$ cat src/rtl/sccb_ctrl_pkg.sv
// Shared SCCB write-controller definitions: FSM states, quarter counts per phase
// and the bit total of a 3-phase write.
package sccb_ctrl_pkg;

    typedef enum logic [2:0] {
        ST_IDLE,
        ST_START,
        ST_BIT,
        ST_STOP,
        ST_BUF
    } state_t;

    localparam int Q_START   = 2;
    localparam int Q_BIT     = 4;
    localparam int Q_STOP    = 3;
    localparam int Q_BUF     = 4;
    localparam int BIT_TOTAL = 27;
    localparam int TOTAL_Q   = Q_START + Q_BIT * BIT_TOTAL + Q_STOP + Q_BUF;

    // Bits 8, 17 and 26 are the 9th (don't-care) bit of each byte.
    function automatic logic is_ack_slot(input logic [4:0] bitn);
        return (bitn == 5'd8) || (bitn == 5'd17) || (bitn == 5'd26);
    endfunction

endpackage

$ cat src/rtl/sccb_ctrl_tick.sv
// Quarter-bit tick generator: a 16-bit down-counter reloaded with CLK_DIV-1,
// restartable so the first quarter of a transaction is always full length.
module sccb_tick #(
    parameter int CLK_DIV = 100
) (
    input  logic clk,
    input  logic rst,
    input  logic restart,
    output logic tick
);

    localparam logic [15:0] RELOAD = 16'(CLK_DIV - 1);

    logic [15:0] cnt;

    always_ff @(posedge clk) begin
        if (rst) begin
            cnt <= '0;
        end else if (restart || cnt == 16'd0) begin
            cnt <= RELOAD;
        end else begin
            cnt <= cnt - 16'd1;
        end
    end

    assign tick = (cnt == 16'd0);

endmodule

$ cat src/rtl/sccb_ctrl.sv
// SCCB 3-phase write master: START, dev_id, sub_addr, wr_data, STOP, bus-free.
// All bus and handshake outputs are registered from the next-state values.
module sccb_ctrl
    import sccb_ctrl_pkg::*;
#(
    parameter int CLK_DIV = 100
) (
    input  logic       clk,
    input  logic       rst,
    input  logic       req,
    input  logic [7:0] dev_id,
    input  logic [7:0] sub_addr,
    input  logic [7:0] wr_data,
    output logic       ack,
    output logic       busy,
    output logic       done,
    output logic       sccb_c,
    output logic       sccb_d,
    output logic       sccb_d_oe
);

    state_t      state, state_n;
    logic [1:0]  q, q_n;
    logic [4:0]  bitn, bitn_n;
    logic [23:0] sh, sh_n;
    logic        accept;
    logic        tick;

    assign accept = (state == ST_IDLE) && req;

    sccb_tick #(.CLK_DIV(CLK_DIV)) u_tick (
        .clk     (clk),
        .rst     (rst),
        .restart (accept),
        .tick    (tick)
    );

    // Bus levels {c, d, oe} for a given state/quarter; d is held across a whole bit.
    function automatic logic [2:0] bus_drive(input state_t s, input logic [1:0] qi,
                                             input logic [4:0] b, input logic msb);
        logic c;
        c = (qi == 2'd1) || (qi == 2'd2);
        case (s)
            ST_START: return {qi == 2'd0, 1'b0, 1'b1};
            ST_BIT:   return is_ack_slot(b) ? {c, 2'b00} : {c, msb, 1'b1};
            ST_STOP:  return {qi != 2'd0, qi == 2'd2, 1'b1};
            default:  return 3'b111;
        endcase
    endfunction

    always_comb begin
        state_n = state;
        q_n     = q;
        bitn_n  = bitn;
        sh_n    = sh;
        case (state)
            ST_IDLE: begin
                if (req) begin
                    state_n = ST_START;
                    q_n     = '0;
                    bitn_n  = '0;
                    sh_n    = {dev_id, sub_addr, wr_data};
                end
            end
            ST_START: begin
                if (tick) begin
                    if (q == 2'(Q_START - 1)) begin
                        state_n = ST_BIT;
                        q_n     = '0;
                    end else begin
                        q_n = q + 2'd1;
                    end
                end
            end
            ST_BIT: begin
                if (tick) begin
                    if (q == 2'(Q_BIT - 1)) begin
                        q_n    = '0;
                        bitn_n = bitn + 5'd1;
                        // The 9th bit carries no data, so the shifter pauses on it.
                        if (!is_ack_slot(bitn)) begin
                            sh_n = {sh[22:0], 1'b0};
                        end
                        if (bitn == 5'(BIT_TOTAL - 1)) begin
                            state_n = ST_STOP;
                        end
                    end else begin
                        q_n = q + 2'd1;
                    end
                end
            end
            ST_STOP: begin
                if (tick) begin
                    if (q == 2'(Q_STOP - 1)) begin
                        state_n = ST_BUF;
                        q_n     = '0;
                    end else begin
                        q_n = q + 2'd1;
                    end
                end
            end
            ST_BUF: begin
                if (tick) begin
                    if (q == 2'(Q_BUF - 1)) begin
                        state_n = ST_IDLE;
                        q_n     = '0;
                    end else begin
                        q_n = q + 2'd1;
                    end
                end
            end
            default: state_n = ST_IDLE;
        endcase
    end

    always_ff @(posedge clk) begin
        if (rst) begin
            state                         <= ST_IDLE;
            q                             <= '0;
            bitn                          <= '0;
            sh                            <= '0;
            ack                           <= 1'b0;
            busy                          <= 1'b0;
            done                          <= 1'b0;
            {sccb_c, sccb_d, sccb_d_oe}   <= 3'b111;
        end else begin
            state                         <= state_n;
            q                             <= q_n;
            bitn                          <= bitn_n;
            sh                            <= sh_n;
            ack                           <= accept;
            busy                          <= (state_n != ST_IDLE);
            done                          <= (state == ST_BUF) && (state_n == ST_IDLE);
            {sccb_c, sccb_d, sccb_d_oe}   <= bus_drive(state_n, q_n, bitn_n, sh_n[23]);
        end
    end

endmodule

$ cat config.mk
export PLATFORM = ihp-sg13g2
export DESIGN_NAME = sccb_ctrl
export DESIGN_NICKNAME = d
export VERILOG_FILES = /design/src/rtl/sccb_ctrl_pkg.sv /design/src/rtl/sccb_ctrl_tick.sv /design/src/rtl/sccb_ctrl.sv
export SDC_FILE = /design/constraint.sdc
export NUM_CORES = 1
export LEC_CHECK = 0
export BUFFER_PORTS_ARGS = -buffer_cell sg13g2_buf_2
export CELL_PAD_IN_SITES_DETAIL_PLACEMENT = 1
export CELL_PAD_IN_SITES_GLOBAL_PLACEMENT = 2
export CORE_UTILIZATION = 38
export DETAILED_ROUTE_END_ITERATION = 16
export PLACE_DENSITY_LB_ADDON = 0.3
export SLEW_MARGIN = 20
export SYNTH_ARGS = -nofsm -noshare
export SYNTH_HDL_FRONTEND = slang
export SYNTH_SLANG_ARGS = --single-unit
$ cat constraint.sdc
create_clock -name clk -period 4.1 [get_ports clk]
set_input_delay 0 -clock clk [delete_from_list [all_inputs] [get_ports clk]]
set_output_delay 0 -clock clk [all_outputs]
set_load 0.03 [all_outputs]
# --- Yosys cells after proc, flatten, opt, wreduce, memory -nomap -nowiden ---
# Index checks and enable logic that the tools add are counted.
totals:
  input_bits: 27
  out_inout_bits: 6
  elab_cells: 87
  regBits: 56
classes:
  add_sub_neg: 3
  n_mux: 31
  n_reduce_logical: 18
  eq_ne: 22
ops:
  columns: ["op", "n"]
  rows:
  - ["$mux W24", 4]
  - ["$pmux W24 S2", 1]
  - ["$mux W3", 10]
  - ["$eq A5 B5 Y1 const B", 4]
  - ["$logic_not A16 Y1", 1]
  - ["$mux W2", 8]
  - ["$sub A16 B1 Y16 const B", 1]
  - ["$mux W5", 3]
  - ["$pmux W3 S5", 1]
  - ["$eq A3 B2 Y1 const B", 4]
  - ["$eq A5 B4 Y1 const B", 2]
  - ["$pmux W5 S2", 1]
  - ["$pmux W3 S3", 1]
  - ["$ne A2 B2 Y1 const B", 4]
  - ["$pmux W2 S4", 1]
  - ["$mux W7", 1]
  - ["$eq A2 B2 Y1 const B", 3]
  - ["$eq A3 B1 Y1 const B", 2]
  - ["$logic_not A3 Y1", 2]
  - ["$logic_or A1 B1 Y1", 6]
  - ["$add A5 B1 Y5 const B", 1]
  - ["$reduce_and A5 Y1", 1]
  - ["$eq A2 B1 Y1 const B", 2]
  - ["$reduce_bool A2 Y1", 2]
  - ["6 further kinds", 8]

# --- Logic depth before layout (Yosys ltp) ---
# Gate-level depths: netlist (run 1).
logic_depth:
  ltp_word: 9
  depth_mapped: 10
  ltp_nobuf: 7

# --- Hierarchy ---
# From an unflattened synthesis (run 1), not the netlist that was laid out.
unflattened:
  hier_cells: 331
  hier_area_um2: 5409.6
by_module_without_submodules:
  columns: ["module", "cells_per_inst", "instances", "area_per_inst_um2", "seq_area_each_um2"]
  rows:
  - ["sccb_ctrl", 255, 1, 4032.4, 1959.6]
  - ["sccb_tick", 76, 1, 1377.1, 783.8]

# --- Least setup slack after synthesis (run 1) ---
# OpenSTA, ideal clock, no wires.
synth_path:
  path_type: "reg2reg"
  from: "reg u_tick.cnt[0]"
  to: "reg sccb_d"
  setup_ns: 0.134
  slack_ns: 2.562
  required_time_ns: 3.966
  arrival_time_ns: 1.404
  path_stages_with_launch: 9
  path_buffers: 1
  cell_sequence: "dfrbpq_1 -> nor4_2 -> and3_2 -> buf_8 -> nand4_1 -> a221oi_1 -> nand2_2 -> nor4_2 -> a221oi_1"
synth_between:
  elab_chain_cells: 8
  elab_cells_between_ends: 25
  classes_between: "7 x eq/ne; 15 x mux; 3 x reduce/logical"
synth_rtl:
  columns: ["element", "line_no", "rtl"]
  rows:
  - ["from (decl)", "sccb_ctrl_tick.sv:14", "logic [15:0] cnt;"]
  - ["from (signal assigned)", "sccb_ctrl_tick.sv:22", "cnt <= cnt - 16'd1;"]
  - ["$logic_not A16 Y1 (*)", "sccb_ctrl_tick.sv:26", "assign tick = (cnt == 16'd0);"]
  - ["$mux W5", "sccb_ctrl.sv:76", "if (tick) begin"]
  - ["$pmux W5 S2", "sccb_ctrl.sv:56", "case (state)"]
  - ["$eq A5 B4 Y1 / $eq A5 B5 Y1 (equally long branches)", "sccb_ctrl_pkg.sv:22", "return (bitn == 5'd8) || (bitn == 5'd17) || (bitn == 5'd26);"]
  - ["$logic_or A1 B1 Y1 (2 in a row)", "sccb_ctrl_pkg.sv:22", null]
  - ["$mux W2", "sccb_ctrl.sv:45", "ST_BIT: return is_ack_slot(b) ? {c, 2'b00} : {c, msb, 1'b1};"]
  - ["$pmux W3 S3 (*)", "sccb_ctrl.sv:43", "case (s)"]
  - ["to (signal assigned)", "sccb_ctrl.sv:134", "{sccb_c, sccb_d, sccb_d_oe} <= bus_drive(state_n, q_n, bitn_n, sh_n[23]);"]
  - ["to (decl)", "sccb_ctrl.sv:18", "output logic sccb_d,"]
# Mark *: on every way between the ends. The rest lies on a longest branch, timed or not. The select of a mux whose other input is x is not followed.
# A chain may end at the register's enable or synchronous reset.

# --- Worst setup path after layout (run 1) ---
layout_path:
  from: "reg state[2]"
  to: "reg sh[11]"
layout_between:
  elab_chain_cells: 3
  elab_cells_between_ends: 9
  classes_between: "5 x eq/ne; 1 x mux; 3 x reduce/logical"
layout_rtl:
  columns: ["element", "line_no", "rtl"]
  rows:
  - ["from (decl)", "sccb_ctrl.sv:22", "state_t state, state_n;"]
  - ["from (signal assigned)", "sccb_ctrl.sv:127", "state <= state_n;"]
  - ["$eq A3 B2 Y1 / $logic_not A3 Y1 (equally long branches)", "sccb_ctrl.sv:56", null]
  - ["$ne A2 B2 Y1 (no source line) / $reduce_bool A2 Y1 (equally long branches)", null, null]
  - ["$reduce_and A5 Y1 (no source line)", null, null]
  - ["to (signal assigned)", "sccb_ctrl.sv:130", "sh <= sh_n;"]
  - ["to (decl)", "sccb_ctrl.sv:25", "logic [23:0] sh, sh_n;"]
# Parallel ways exist; a longest one is shown, timed or not.

==> flow_results.org, run 1 <==
** Yosys
- After synthesis the netlist holds a flip-flop and latch count of 56.
- By area the synthesized netlist is led by sg13g2_dfrbpq_1 51%, sg13g2_a21oi_1 7.0%, sg13g2_a22oi_1 5.6%.
- Mean area per synthesized cell :: approximately 17 um^2
- Proportion of netlist area held by the largest area contributor :: 50.5%
- For this run, the number of Yosys warnings is 1.
- Summed over all instances, the cell type with the most area after synthesis is sg13g2_dfrbpq_1.
- Synthesized area :: between 0.005 and 0.006 mm^2
- The most common cell in the synthesized netlist is sg13g2_dfrbpq_1.
- Post-synthesis instance total :: 326
- Most numerous cell types in the synthesized netlist :: 56 x sg13g2_dfrbpq_1, 42 x sg13g2_a21oi_1, 34 x sg13g2_nand2_1
- The most used flip-flop cell after synthesis is sg13g2_dfrbpq_1.
- After synthesis, flip-flops and latches occupy 50.5% of the total area.
- In this run, distinct cell masters in the synthesized netlist total 36.

** Route
- After detailed routing, the average wire length per cell comes to 23.1 um.
- The routed layout has 2587 vias.
- Number of vias per cell after detailed routing :: 5.80
- The detail route stage leaves a number of antenna-violating nets equal to 0.
- For this run, the detailed router's first-pass iteration total came to 4.
- Total detailed-routing wirelength :: about 10000 um
- For this run, design rule violations remaining after detail routing come to 0.
- The first routing iteration left 91 violations.

** Placed design
- The HPWL after detailed placement is 7810 um.
- At the end of routability-driven placement, the weighted congestion stood at 0.491.
- Port-buffer cells :: 32

** Timing
- Post-route fraction of the period consumed by the critical path :: 48.5%
- The number of slew-limit violations in the final report came to 0.
- After layout, the minimum clock period comes to between 1500 and 2000 ps.
- On the final layout, the worst clock skew is 5.44 ps.
- Setup violations remaining at the end of the flow were counted as 0.
- The number of max-fanout violations in the final report was 0.
- For the final routed database, the setup TNS stands at 0 ps.
- Tightest Pin Transition :: ~420 ps
- The final hold violation count is 0.
- Measured against its own limit, the worst slew margin works out to 83.2%.
- Setup repair after global routing left no endpoint under its margin.
- Timing would allow up to 503 MHz.

** Worst setup path
- Reg2Reg Depth :: 9
- Worst Path Arrival :: approximately 2100 ps
- The worst setup path is launched from a flop.
- Worst Path Buf+Inv :: 3
- Critical-path cell list :: nand2b_1, nor3_1, and3_1, and2_1, buf_1, buf_1, buf_1, a22oi_1, a21oi_1
- Among all stages on the critical path, the largest delay is contributed by sg13g2_and3_1.
- The worst register-to-register path begins at state[2]$_SDFF_PP0_.
- R2r setup slk :: roughly 2100 ps
- In this run the critical register-to-register path is captured at sh[11]$_SDFFE_PP0P_.
- The worst setup path is of the reg2reg kind.
- STA classifies the critical path endpoint as a flop.
- Crit-path max FO :: 8
- Cell mode on critical path :: sg13g2_buf_1
- Crit-path leading delay family :: simple AND/OR/NAND/NOR gates
- On the worst path, the slowest cell contributes a delay of 280 ps.
- Required time of the critical path :: ~4200 ps

** GRT
- The number of global-route vias before repair was 2823.
- Largest net degree at the start of global routing :: 9
- Global routing finished with a remaining overflow of 0.
- For this run, the total global-route usage over all layers was measured as 6.04%.
- The first global-routing pass estimated 16800 um of wire.
- The initial antenna violation count came to 0.

** Pwr
- Final total power :: between 1 and 1.5 mW
- IR drop worst, VDD :: roughly 1500 uV
- In this run the power density over the cells is 175 mW/mm^2.
- The analysis attributes to cell leakage a power of around 450 nW.

** Cells and area
- After the last flow step, the layout net total stands at 475.
- Share of cells above drive strength 1 :: 12.3%
- Area growth syn-to-layout :: 19.7%
- Number of filler instances in the final layout :: between 900 and 1000
- The number of antenna diodes in the final layout is 0.

** Clocking
- Clock transition at path regs :: 50 ps
- The number of gates resized after CTS was 0.
- At the later pin of the worst-skew pair, clock insertion delay measures 230 ps.
- After clock tree synthesis, the setup repair step added 0 buffers.
- Total clock buffers created by CTS :: 9
- TritonCTS clock tree :: built
- Number of H-tree branching levels :: 3
- In this run the deepest clock path goes through 2 buffers.
- Clock tree sinks :: 56
- After clock tree synthesis, the flow added hold-fix buffers numbering 20.
- The root buffer cell chosen for the clock tree is sg13g2_buf_4.

** Floorplan
- Initial cell density of the core :: slightly below 40%
- Die X :: 155 um
- Core Footprint :: 0.0139 mm^2
- The flow inserted 0 tap cells.
- Number of primary I/O pins :: 33
- Total die area :: 0.0239 mm^2
- Rows :: 31
- From bottom edge to top edge, the die measures 155 um.

** Worst hold path
- Origin of the worst min-delay path :: dev_id[6]
- The worst hold path was traced through 3 stages.
- For hold timing, the worst endpoint is sh[22]$_SDFFE_PP0P_.
- The tightest min-delay check is of the in2reg type.

** Run
- Number of max-capacitance violations reported :: 0

** Outcome
- Status :: finished, final reports clean
[cell type report]
| class | count | area (um^2) | share of cell area, % |
|---|---|---|---|
| multi-input cells | 236 | 2340 | 36.0 |
| clock buffers | 9 | 131 | 2.01 |
| tie cells | 56 | 406 | 6.25 |
| flip-flops and latches | 56 | 2740 | 42.2 |
| inverters | 10 | 54.4 | 0.838 |
| repair buffers | 79 | 822 | 12.6 |
[placed cells by master, fill, tap and decap left out, types with 2 or more instances in the layout]
cell type,instances
sg13g2_o21ai_1,16
sg13g2_buf_4,9
sg13g2_nand2_1,34
sg13g2_nand2b_1,5
sg13g2_buf_2,32
sg13g2_nor4_1,3
sg13g2_nor4_2,5
sg13g2_and4_2,2
sg13g2_buf_1,26
sg13g2_or3_1,3
sg13g2_a22oi_1,28
sg13g2_dfrbpq_1,56
sg13g2_nor2_1,26
sg13g2_tiehi,56
sg13g2_xor2_1,4
sg13g2_and2_1,9
sg13g2_nand4_1,3
sg13g2_and3_1,2
sg13g2_dlygate4sd3_1,21
sg13g2_inv_1,10
sg13g2_mux2_2,2
sg13g2_nor3_1,11
sg13g2_a221oi_1,6
sg13g2_nand3b_1,4
sg13g2_nand3_1,8
sg13g2_nor2b_1,9
sg13g2_xnor2_1,6
sg13g2_a21oi_1,42
[stage by stage]
step	cells	cell area, um^2	util [%]	setup WS [ps]	hold slack, ps
after floorplan	381	5830	-	2560	64.8
after global placement	416	6030	43.2	2200	170
after detailed placement	416	6030	43.2	2150	173
after CTS	445	6480	46.5	2130	2.36
after global routing	446	6500	46.6	1940	2.48
final	446	6500	46.6	2110	12.4
[flip-flops by register name (all words and copies together) (netlist names)]
register	cells
u_tick.cnt	16
ack	1
state	3
sh	24
done	1
q	2
bitn	5
sccb_d_oe	1
sccb_c	1
sccb_d	1
busy	1
[worst max-delay path by stage]
stage | startpoint | endpoint | cells after the start
floorplan | u_tick.cnt[0]$_SDFF_PP0_ | sccb_d$_SDFF_PP1_ | 8
global placement | u_tick.cnt[0]$_SDFF_PP0_ | sh[16]$_SDFFE_PP0P_ | 9
detailed placement | u_tick.cnt[0]$_SDFF_PP0_ | sh[11]$_SDFFE_PP0P_ | 9
CTS | u_tick.cnt[0]$_SDFF_PP0_ | sh[11]$_SDFFE_PP0P_ | 9
global route | state[2]$_SDFF_PP0_ | sh[11]$_SDFFE_PP0P_ | 9
finish | state[2]$_SDFF_PP0_ | sh[11]$_SDFFE_PP0P_ | 9
[worst register-to-register path, stage delays in order, from the launching register on]
cell and delay [ps]:
sg13g2_dfrbpq_1 220, sg13g2_nand2b_1 150, sg13g2_nor3_1 270, sg13g2_and3_1 280, sg13g2_and2_1 180, sg13g2_buf_1 190, sg13g2_buf_1 180, sg13g2_buf_1 200
sg13g2_a22oi_1 120, sg13g2_a21oi_1 80
[kinds of logic (layout without fill, tap and decap cells)]
| family | after synthesis | in the layout | synth area share (%) |
|---|---|---|---|
| compound gates | 92 | 92 | 16.9 |
| buf+inv | 33 | 98 | 6.18 |
| mux | 3 | 3 | 1.07 |
| flops | 56 | 56 | 50.5 |
| other cells | 1 | 56 | 0.134 |
| simple gates | 131 | 131 | 22.5 |
| xor+xnor | 10 | 10 | 2.67 |
[power breakdown]
group / switching (mW) / internal (mW) / total (mW)
sequential: 0.0185 / 0.779 / 0.798
clock: 0.116 / 0.0812 / 0.197
combinational: 0.0789 / 0.0615 / 0.140
[metal layers]
metal,global-route usage [%],vias to the layer above,routed length (um)
Metal1,-,1386,-
Metal2,15.2,1180,5700
Metal3,9.47,21,4450
Metal4,0.173,0,168
Metal5,0,-,0
No activity file was read; power rests on OpenSTA's default activity.
==> run 2: changes to the inputs <==
==> constraint.sdc (replaced) <==
create_clock -name clk -period 2 [get_ports clk]
set_input_delay 0 -clock clk [delete_from_list [all_inputs] [get_ports clk]]
set_output_delay 0 -clock clk [all_outputs]
set_load 0.03 [all_outputs]
==> run 2 against run 1 <==
  * Die area did not move
  * Clock power increased by 100%
  * Clock skew grew 1.4 ps
  * Critical path depth fell by 1
==> flow_results.org, run 2 (synthesized netlist as in run 1, its figures left out) <==
** Clocking
- Number of H-tree branching levels :: 3
- The cell sitting at the root of the clock tree is a sg13g2_buf_4.
- The tree built by TritonCTS fans out to 56 sinks.
- Clock insertion delay at the later pin of the skew report :: roughly 240 ps
- In this run, post-CTS repair resized a total of 0 instances.
- TritonCTS clock tree :: built
- Counting along the longest clock path gives a buffer depth of 2.
- Buffers added to address setup during post-CTS repair amount to 0.
- After clock tree synthesis, the clock-pin slew on the worst setup and hold paths is 50 ps.
- Total clock buffers created by CTS :: 9

** Route
- Wirelength per Cell :: 22.9 um
- After the first detailed-routing iteration, the DRC count stood at between 100 and 150.
- In this run the remaining antenna-violating nets after routing total 0.
- Number of vias per cell after detailed routing :: ~5.6
- After detailed routing, the total wire length is 10200 um.
- Total via count in the routed design :: 2510
- Remaining DRCs :: 0
- The pre-antenna-repair detailed-routing pass consisted of 4 iterations.

** Pwr
- IR analysis of the VDD net gives a maximum drop of 6030 uV.
- In this run the static leakage power is 454 nW.
- For this design the ratio of total power to cell area is 358 mW/mm^2.
- Final total power :: 2.32 mW

** Worst hold path
- The worst hold path begins at dev_id[5].
- Worst Hold Depth :: 3
- Worst Hold Class :: in2reg
- For hold timing, the worst endpoint is sh[21]$_SDFFE_PP0P_.

** GRT
- Global routing usage summed across all routing layers :: between 6 and 7%
- The total overflow left after global routing is 0.
- Largest net degree at the start of global routing :: 9
- Antenna violations before repair :: 0
- Wire length of the first global-routing pass :: approximately 17000 um
- Vias in the first global route :: about 2800

** Timing
- The worst path meets setup with 220 ps of slack.
- The worst path needs 1780 ps of the cycle, external delays included.
- RSZ-0062 raised after global routing :: false
- Slew Limit Fails :: 0
- Summed over all failing endpoints, the final setup total negative slack is 0 ps.
- For the pin with the worst max-slew slack, the measured transition is 379 ps.
- The number of max-fanout violations in the final report is 0.
- The final critical path takes up around nine tenths of the cycle.
- On the final layout, the worst clock skew is 6.83 ps.
- Fmax :: 562 MHz
- Setup violations remaining at the end of the flow were counted as 0.
- The final hold violation count was 0.
- Headroom to the max-slew limit came out at 84.9%.

** Floorplan
- Number of primary I/O pins :: 33
- Chip height :: 155 um
- # Taps :: 0
- Die X :: 155 um
- Once the floorplan was initialized, standard cells occupied 38.9% of the core.
- Core Footprint :: 0.0139 mm^2
- The die covers 0.0239 mm^2.
- Rows :: 31

** Cells and area
- Register with the most flip-flops :: sh
- The repair_antennas step left the layout with diodes totalling 0.
- Fill cells in the final layout number 972.
- Largest register FFs :: 24
- Once layout is complete, the cells apart from fillers number roughly 450.
- The net count of the finished layout is ~470.
- For this run, the share of the core covered by cells in the final layout is 46.5%.
- The largest registers in the layout are sh: 24 flops, u_tick.cnt: 16 flops, bitn: 5 flops.
- Area growth syn-to-layout :: 19.6%
- Share of cells above drive strength 1 :: roughly 12%
- In the layout the commonest cells are 56 x sg13g2_dfrbpq_1, 56 x sg13g2_tiehi, 42 x sg13g2_a21oi_1.

** Placed design
- Port-buffer cells :: 32
- The congestion estimate from routability-driven global placement came to 0.491.
- Count of placed standard cells including taps :: 415
- Timing analysis after detailed placement gives a worst setup slack of 255 ps.
- Once detailed placement completed, the half-perimeter wirelength came to 7810 um.

** Worst setup path
- Required time of the critical path :: 2120 ps
- Worst Setup Start Kind :: flop
- Data arrives at the worst endpoint at 1900 ps.
- The worst register-to-register path begins at u_tick.cnt[0]$_SDFF_PP0_.
- Critical-path cell list :: nor4_2, and3_2, buf_1, nand4_1, nor3_1, and2_1, nand3b_1, a21oi_1
- The number of cells on the worst reg-to-reg path is 8.
- R2r setup slk :: approximately 220 ps
- In this run the critical register-to-register path is captured at bitn[4]$_SDFF_PP0_.
- The largest individual stage delay along the critical path comes from the cell sg13g2_nand4_1.
- Worst stage delay on the critical path :: 310 ps
- Along the worst path, the maximum fanout reaches 8.
- The worst setup path is of the reg2reg kind.
- The worst setup path is captured at a flop.

** Run
- Max-cap violations in this run came to 0.

** Outcome
- The run finished with clean final reports.
==> run 2: cell count changes in the layout (fill, tap and decap cells not counted) <==
cell          previous run  this run
sg13g2_buf_1            26        25
==> run 2: worst max-delay path, delay by kind of cell (launching register included) <==
family | cells | cell delay [ps]
compound gates | 1 | 60
buf+inv | 1 | 150
flops | 1 | 230
simple gates | 6 | 1240
==> run 2: final cells by class <==
type	instances	area, um^2	area share, %
inverters	10	54.4	0.838
multi-input cells	236	2340	36.1
flip-flops and latches	56	2740	42.3
clock buffers	9	131	2.01
repair buffers	78	815	12.5
tie cells	56	406	6.26
==> run 2: how the worst max path moves through the flow <==
stage / startpoint / to / slack [ps] / depth (start not counted)
after global placement: u_tick.cnt[0]$_SDFF_PP0_ / bitn[4]$_SDFF_PP0_ / 310 / 8
final: u_tick.cnt[0]$_SDFF_PP0_ / bitn[4]$_SDFF_PP0_ / 220 / 8
after global routing: u_tick.cnt[0]$_SDFF_PP0_ / bitn[4]$_SDFF_PP0_ / 70 / 8
after CTS: u_tick.cnt[0]$_SDFF_PP0_ / bitn[4]$_SDFF_PP0_ / 250 / 8
after floorplan: u_tick.cnt[0]$_SDFF_PP0_ / sccb_d$_SDFF_PP1_ / 460 / 8
after detailed placement: u_tick.cnt[0]$_SDFF_PP0_ / bitn[4]$_SDFF_PP0_ / 260 / 8
==> run 2: layer usage <==
metal	GRT usage [%]	wire length (um)
Metal5	0	0
Metal4	0	91
Metal3	9.54	4400
Metal2	15.8	5720
==> run 2: power by group <==
part	internal (mW)	switching, mW
combinational	0.126	0.161
sequential	1.60	0.0374
clock	0.166	0.235
==> run 2: repair_timing <==
action                     in CTS  in global routing
hold endpoints to repair       24                  0
setup endpoints to repair       0                  0
hold buffers                   21                  0
==> run 2: through the flow <==
| step | hold slack [ps] | area (um^2) |
|---|---|---|
| floorplan | 64.8 | 5830 |
| detailed placement | 183 | 6020 |
| finish | 18.3 | 6490 |
| global route | 2.86 | 6490 |
| global placement | 182 | 6020 |
| CTS | 8.84 | 6490 |
==> run 3: changes to the inputs <==
--- a/config.mk
+++ b/config.mk
@@ -5,13 +5,14 @@
 export SDC_FILE = /design/constraint.sdc
 export NUM_CORES = 1
 export LEC_CHECK = 0
+export ABC_AREA = 1
 export BUFFER_PORTS_ARGS = -buffer_cell sg13g2_buf_2
 export CELL_PAD_IN_SITES_DETAIL_PLACEMENT = 1
 export CELL_PAD_IN_SITES_GLOBAL_PLACEMENT = 2
 export CORE_UTILIZATION = 38
 export DETAILED_ROUTE_END_ITERATION = 16
 export PLACE_DENSITY_LB_ADDON = 0.3
-export SLEW_MARGIN = 20
+export SLEW_MARGIN = 5
 export SYNTH_ARGS = -nofsm -noshare
 export SYNTH_HDL_FRONTEND = slang
 export SYNTH_SLANG_ARGS = --single-unit
==> run 3 against run 2 <==
  * The flow now finishes with violations (negative setup slack)
  * Register-to-register slack worse by 240 ps
  * Area after synthesis down 6.4%
  * Core utilization up 5.3 points
  * Clock-buffer cell count up 7
  * Power up 1.8%
  * Clock skew up 1.0 ps
  * Largest power group unchanged
==> flow_results.org, run 3 <==
** Outcome
- Status :: finished, violations left
- The final reports fail on negative setup slack.

** Placed design
- Detailed placer's ending HPWL :: 7510 um
- At the end of routability-driven placement, the weighted congestion stood at between 0.4 and 0.5.
- Placement-stage cell area :: 0.00601 mm^2
- Port-buffer cells :: 32
- Count of placed standard cells including taps :: roughly 450

** Clocking
- Root Buffer Master :: sg13g2_buf_4
- TritonCTS built the clock tree.
- Maximum root-to-sink buffer count :: 2
- Number of H-tree branching levels :: 3
- Clock insertion delay at the later pin of the skew report :: about 230 ps
- Total clock buffers created by CTS :: 9
- Clock tree sinks :: 56
- After clock tree synthesis, the clock-pin slew on the worst setup and hold paths is 50 ps.

** GRT
- Vias in the first global route :: 2819
- Summed over all layers, the global routing overflow is 0.
- The first global-routing pass estimated 16600 um of wire.
- Largest net degree at the start of global routing :: 9
- The initial antenna violation count is 0.
- Global routing usage summed across all routing layers :: 6.30%

** Timing
- Of the available clock period, the critical path in the final layout requires 101%.
- The final hold violation count is 0.
- Final min period :: 2020 ps
- Clk_skew :: 7.83 ps
- Remaining max-slew budget at the tightest pin :: 90.2%
- Fmax :: 495 MHz
- Pins over their fanout limit :: 0
- Tightest Pin Transition :: 247 ps
- Setup violations remaining at the end of the flow were counted as 3.
- In the post-route analysis, the smallest setup slack over all paths is -20.7 ps.
- Setup repair after global routing could not meet its margin everywhere.
- The number of slew-limit violations in the final report was 0.

** Pwr
- Combinational fraction of design power :: 12.0%
- Net switching is a little under a fifth of the power.
- Internal power comes to 1.93 mW.
- For this design the total switching power over the nets is roughly 0.43 mW.
- Sequential Power Share :: 68.9%
- Of the total power, the clock network draws a little under a fifth.
- IR drop worst, VDD :: 4020 uV
- Summed over all cells, the static leakage comes to 374 nW.
- Power spread over the standard cell area amounts to around 350 mW/mm^2.

** Worst setup path
- Together, buffers and inverters on the worst path number 5.
- Data on the critical path is required at its endpoint by 2110 ps.
- On the worst path, the slowest cell contributes a delay of 190 ps.
- The critical path in this run is classified as reg2reg.
- Worst Path Arrival :: 2130 ps
- Crit-path leading delay family :: simple AND/OR/NAND/NOR gates
- Critical-path cell list :: nor2_2, nand4_1, nor3_2, nand4_1, nor3_2, nand4_1, buf_2, nor3_2, buf_1, nand3_1, nor2_2, buf_2, buf_8, buf_16, a22oi_1, a21oi_1
- The worst setup path is captured at a flop.
- Worst Setup Start Kind :: flop
- Worst path slowest cell :: sg13g2_dfrbpq_2
- Crit-path max FO :: 7

** Route
- Number of routed nets with antenna violations :: 0
- The final route contains 2572 vias.
- The first detailed-routing pass ran for 4 iterations.
- Wirelength per Cell :: 20.4 um
- DR WL Metal4 :: 35 um
- In the routed layout, each cell is associated on average with a via count of 5.18.
- Metal3 wirelength from detailed routing :: 3990 um
- In the routed design, unresolved DRC markers number 0.
- Total detailed-routing wirelength :: 10100 um
- First DRT Iteration DRCs :: 83
- DRT Metal2 WL :: 6100 um

** Yosys
- Cell with the most instances after synthesis :: sg13g2_dfrbpq_1
- Number of distinct standard cells referenced by the synthesized netlist :: 22
- Summing the sequential cell areas from Yosys gives 54.0% of the chip area.
- By count the netlist is led by 56 x sg13g2_dfrbpq_1, 53 x sg13g2_nand2_1, 45 x sg13g2_a21oi_1.
- For this run, the number of Yosys warnings is 1.
- Prevailing post-synth register cell :: sg13g2_dfrbpq_1
- Post-synthesis instance total :: 334
- Averaged over all synthesized cells, the footprint is 15.2 um^2.
- The mapped netlist covers 0.00508 mm^2.
- Main area contributors after synthesis :: sg13g2_dfrbpq_1 54%, sg13g2_a21oi_1 8.0%, sg13g2_nand2_1 7.6%
- Synthesis inferred 56 register bits.
- Of all cell types, the one taking the most synthesized area is sg13g2_dfrbpq_1.
- Proportion of netlist area held by the largest area contributor :: a little over half

** Cells and area
- Largest register FFs :: 24
- Core Util, Final :: 51.8%
- Share of cells above drive strength 1 :: 19.3%
- Registers with the most flip-flops :: sh: 24 flops, u_tick.cnt: 16 flops, bitn: 5 flops
- The library cell used most frequently in the layout, excluding fill and tap cells, is sg13g2_tiehi.
- Total inserted antenna cells :: 0
- The finished cells cover 0.00677 mm^2.
- Ranked by flip-flop count, first place goes to sh.
- Area growth syn-to-layout :: 33.1%
- Number of filler instances in the final layout :: 945
- The net count of the finished layout is a little over 500.
- Most frequent cells in the layout :: 56 x sg13g2_tiehi, 55 x sg13g2_dfrbpq_1, 52 x sg13g2_nand2_1
- For this run, the number of standard cells in the final layout without fillers is roughly 500.

** Worst hold path
- The path class of the tightest hold or removal check is in2reg.

** Floorplan
- The flow inserted 0 tap cells.
- Core Footprint :: ~0.013 mm^2
- 33 I/O pins were placed.
- The die covers 0.0227 mm^2.
- From bottom edge to top edge, the die measures 151 um.
- The initial utilization of the core area, before any placement, comes to 38.9%.
- The die is between 150 and 200 um wide.
- After floorplanning, the core was divided into 30 placement rows.

** Run
- The tool flagged a number of max-cap violations equal to 0.
==> run 3: changes by cell type after synthesis, sizes merged, moves of 10 or more <==
cell   delta
nand2    +29
and2     -10
buf      -11
nor2     +11
inv      +29
o21ai    -10
==> run 3: final cells by class <==
cell class | instances | area (um^2) | area share [%]
inverters | 39 | 221 | 3.27
flip-flops and latches | 56 | 2750 | 40.6
repair buffers | 104 | 1110 | 16.4
multi-input cells | 226 | 2100 | 31.0
tie cells | 56 | 406 | 6.01
clock buffers | 16 | 181 | 2.68
==> run 3: final timing paths <==
check	startpoint	endpoint	slack [ps]	depth (start not counted)
setup / recovery	u_tick.cnt[0]$_SDFF_PP0_	sh[20]$_SDFFE_PP0P_	-20	16
hold / removal	dev_id[1]	sh[17]$_SDFFE_PP0P_	10	3
setup reg to reg	u_tick.cnt[0]$_SDFF_PP0_	sh[20]$_SDFFE_PP0P_	-20	16
hold reg to reg	u_tick.cnt[12]$_SDFF_PP0_	u_tick.cnt[12]$_SDFF_PP0_	310	2
==> run 3: cell families (layout without fill, tap and decap cells) <==
family	after synthesis	count (layout)	share of synthesized area, %
AOI/OAI and AO/OA	76	76	14.5
xor gates and xnor gates	4	4	1.14
buffers and inverters	51	159	5.89
DFF	56	56	54.0
other	1	56	0.143
and+or+nand+nor	146	146	24.3
==> run 3: power groups by stage <==
stage | sequential, mW | combinational, mW | clock [mW]
after floorplan | 1.65 | 0.150 | 0
after global placement | 1.65 | 0.233 | 0
after detailed placement | 1.65 | 0.238 | 0
after CTS | 1.63 | 0.271 | 0.471
after global routing | 1.63 | 0.322 | 0.504
final | 1.63 | 0.283 | 0.452
==> run 3: stage by stage <==
step	worst slack (ps)	setup TNS (ps)	power, mW	hold slack (ps)
floorplan	-165	-447	1.80	62.4
global placement	0.0300	0	1.88	205
detailed placement	-94.2	-200	1.89	199
CTS	-22.2	-35.8	2.37	1.17
global route	-246	-5490	2.46	11.0
finish	-20.7	-52.1	2.36	14.8
==> run 3: metal layers <==
layer	vias up	share of wire, %	track usage (%)
Metal5	-	0	0
Metal4	0	0.35	0
Metal3	14	39	9.39
Metal2	1138	60	16.6
Metal1	1420	-	-
==> run 3: what timing repair did <==
item                       in CTS  in global routing
hold buffers                   21                  0
pin swaps                       3                  4
setup buffers                   4                  9
setup endpoints to repair      11                 41
hold endpoints to repair       23                  0
resized for setup               7                 19
==> run 3: worst reg2reg max path, delay by kind of cell, from the launching register on <==
kind / cells / stage delay [ps]
buffers and inverters: 5 / 480
DFF: 1 / 190
and+or+nand+nor: 9 / 1070
AOI/OAI and AO/OA: 2 / 150
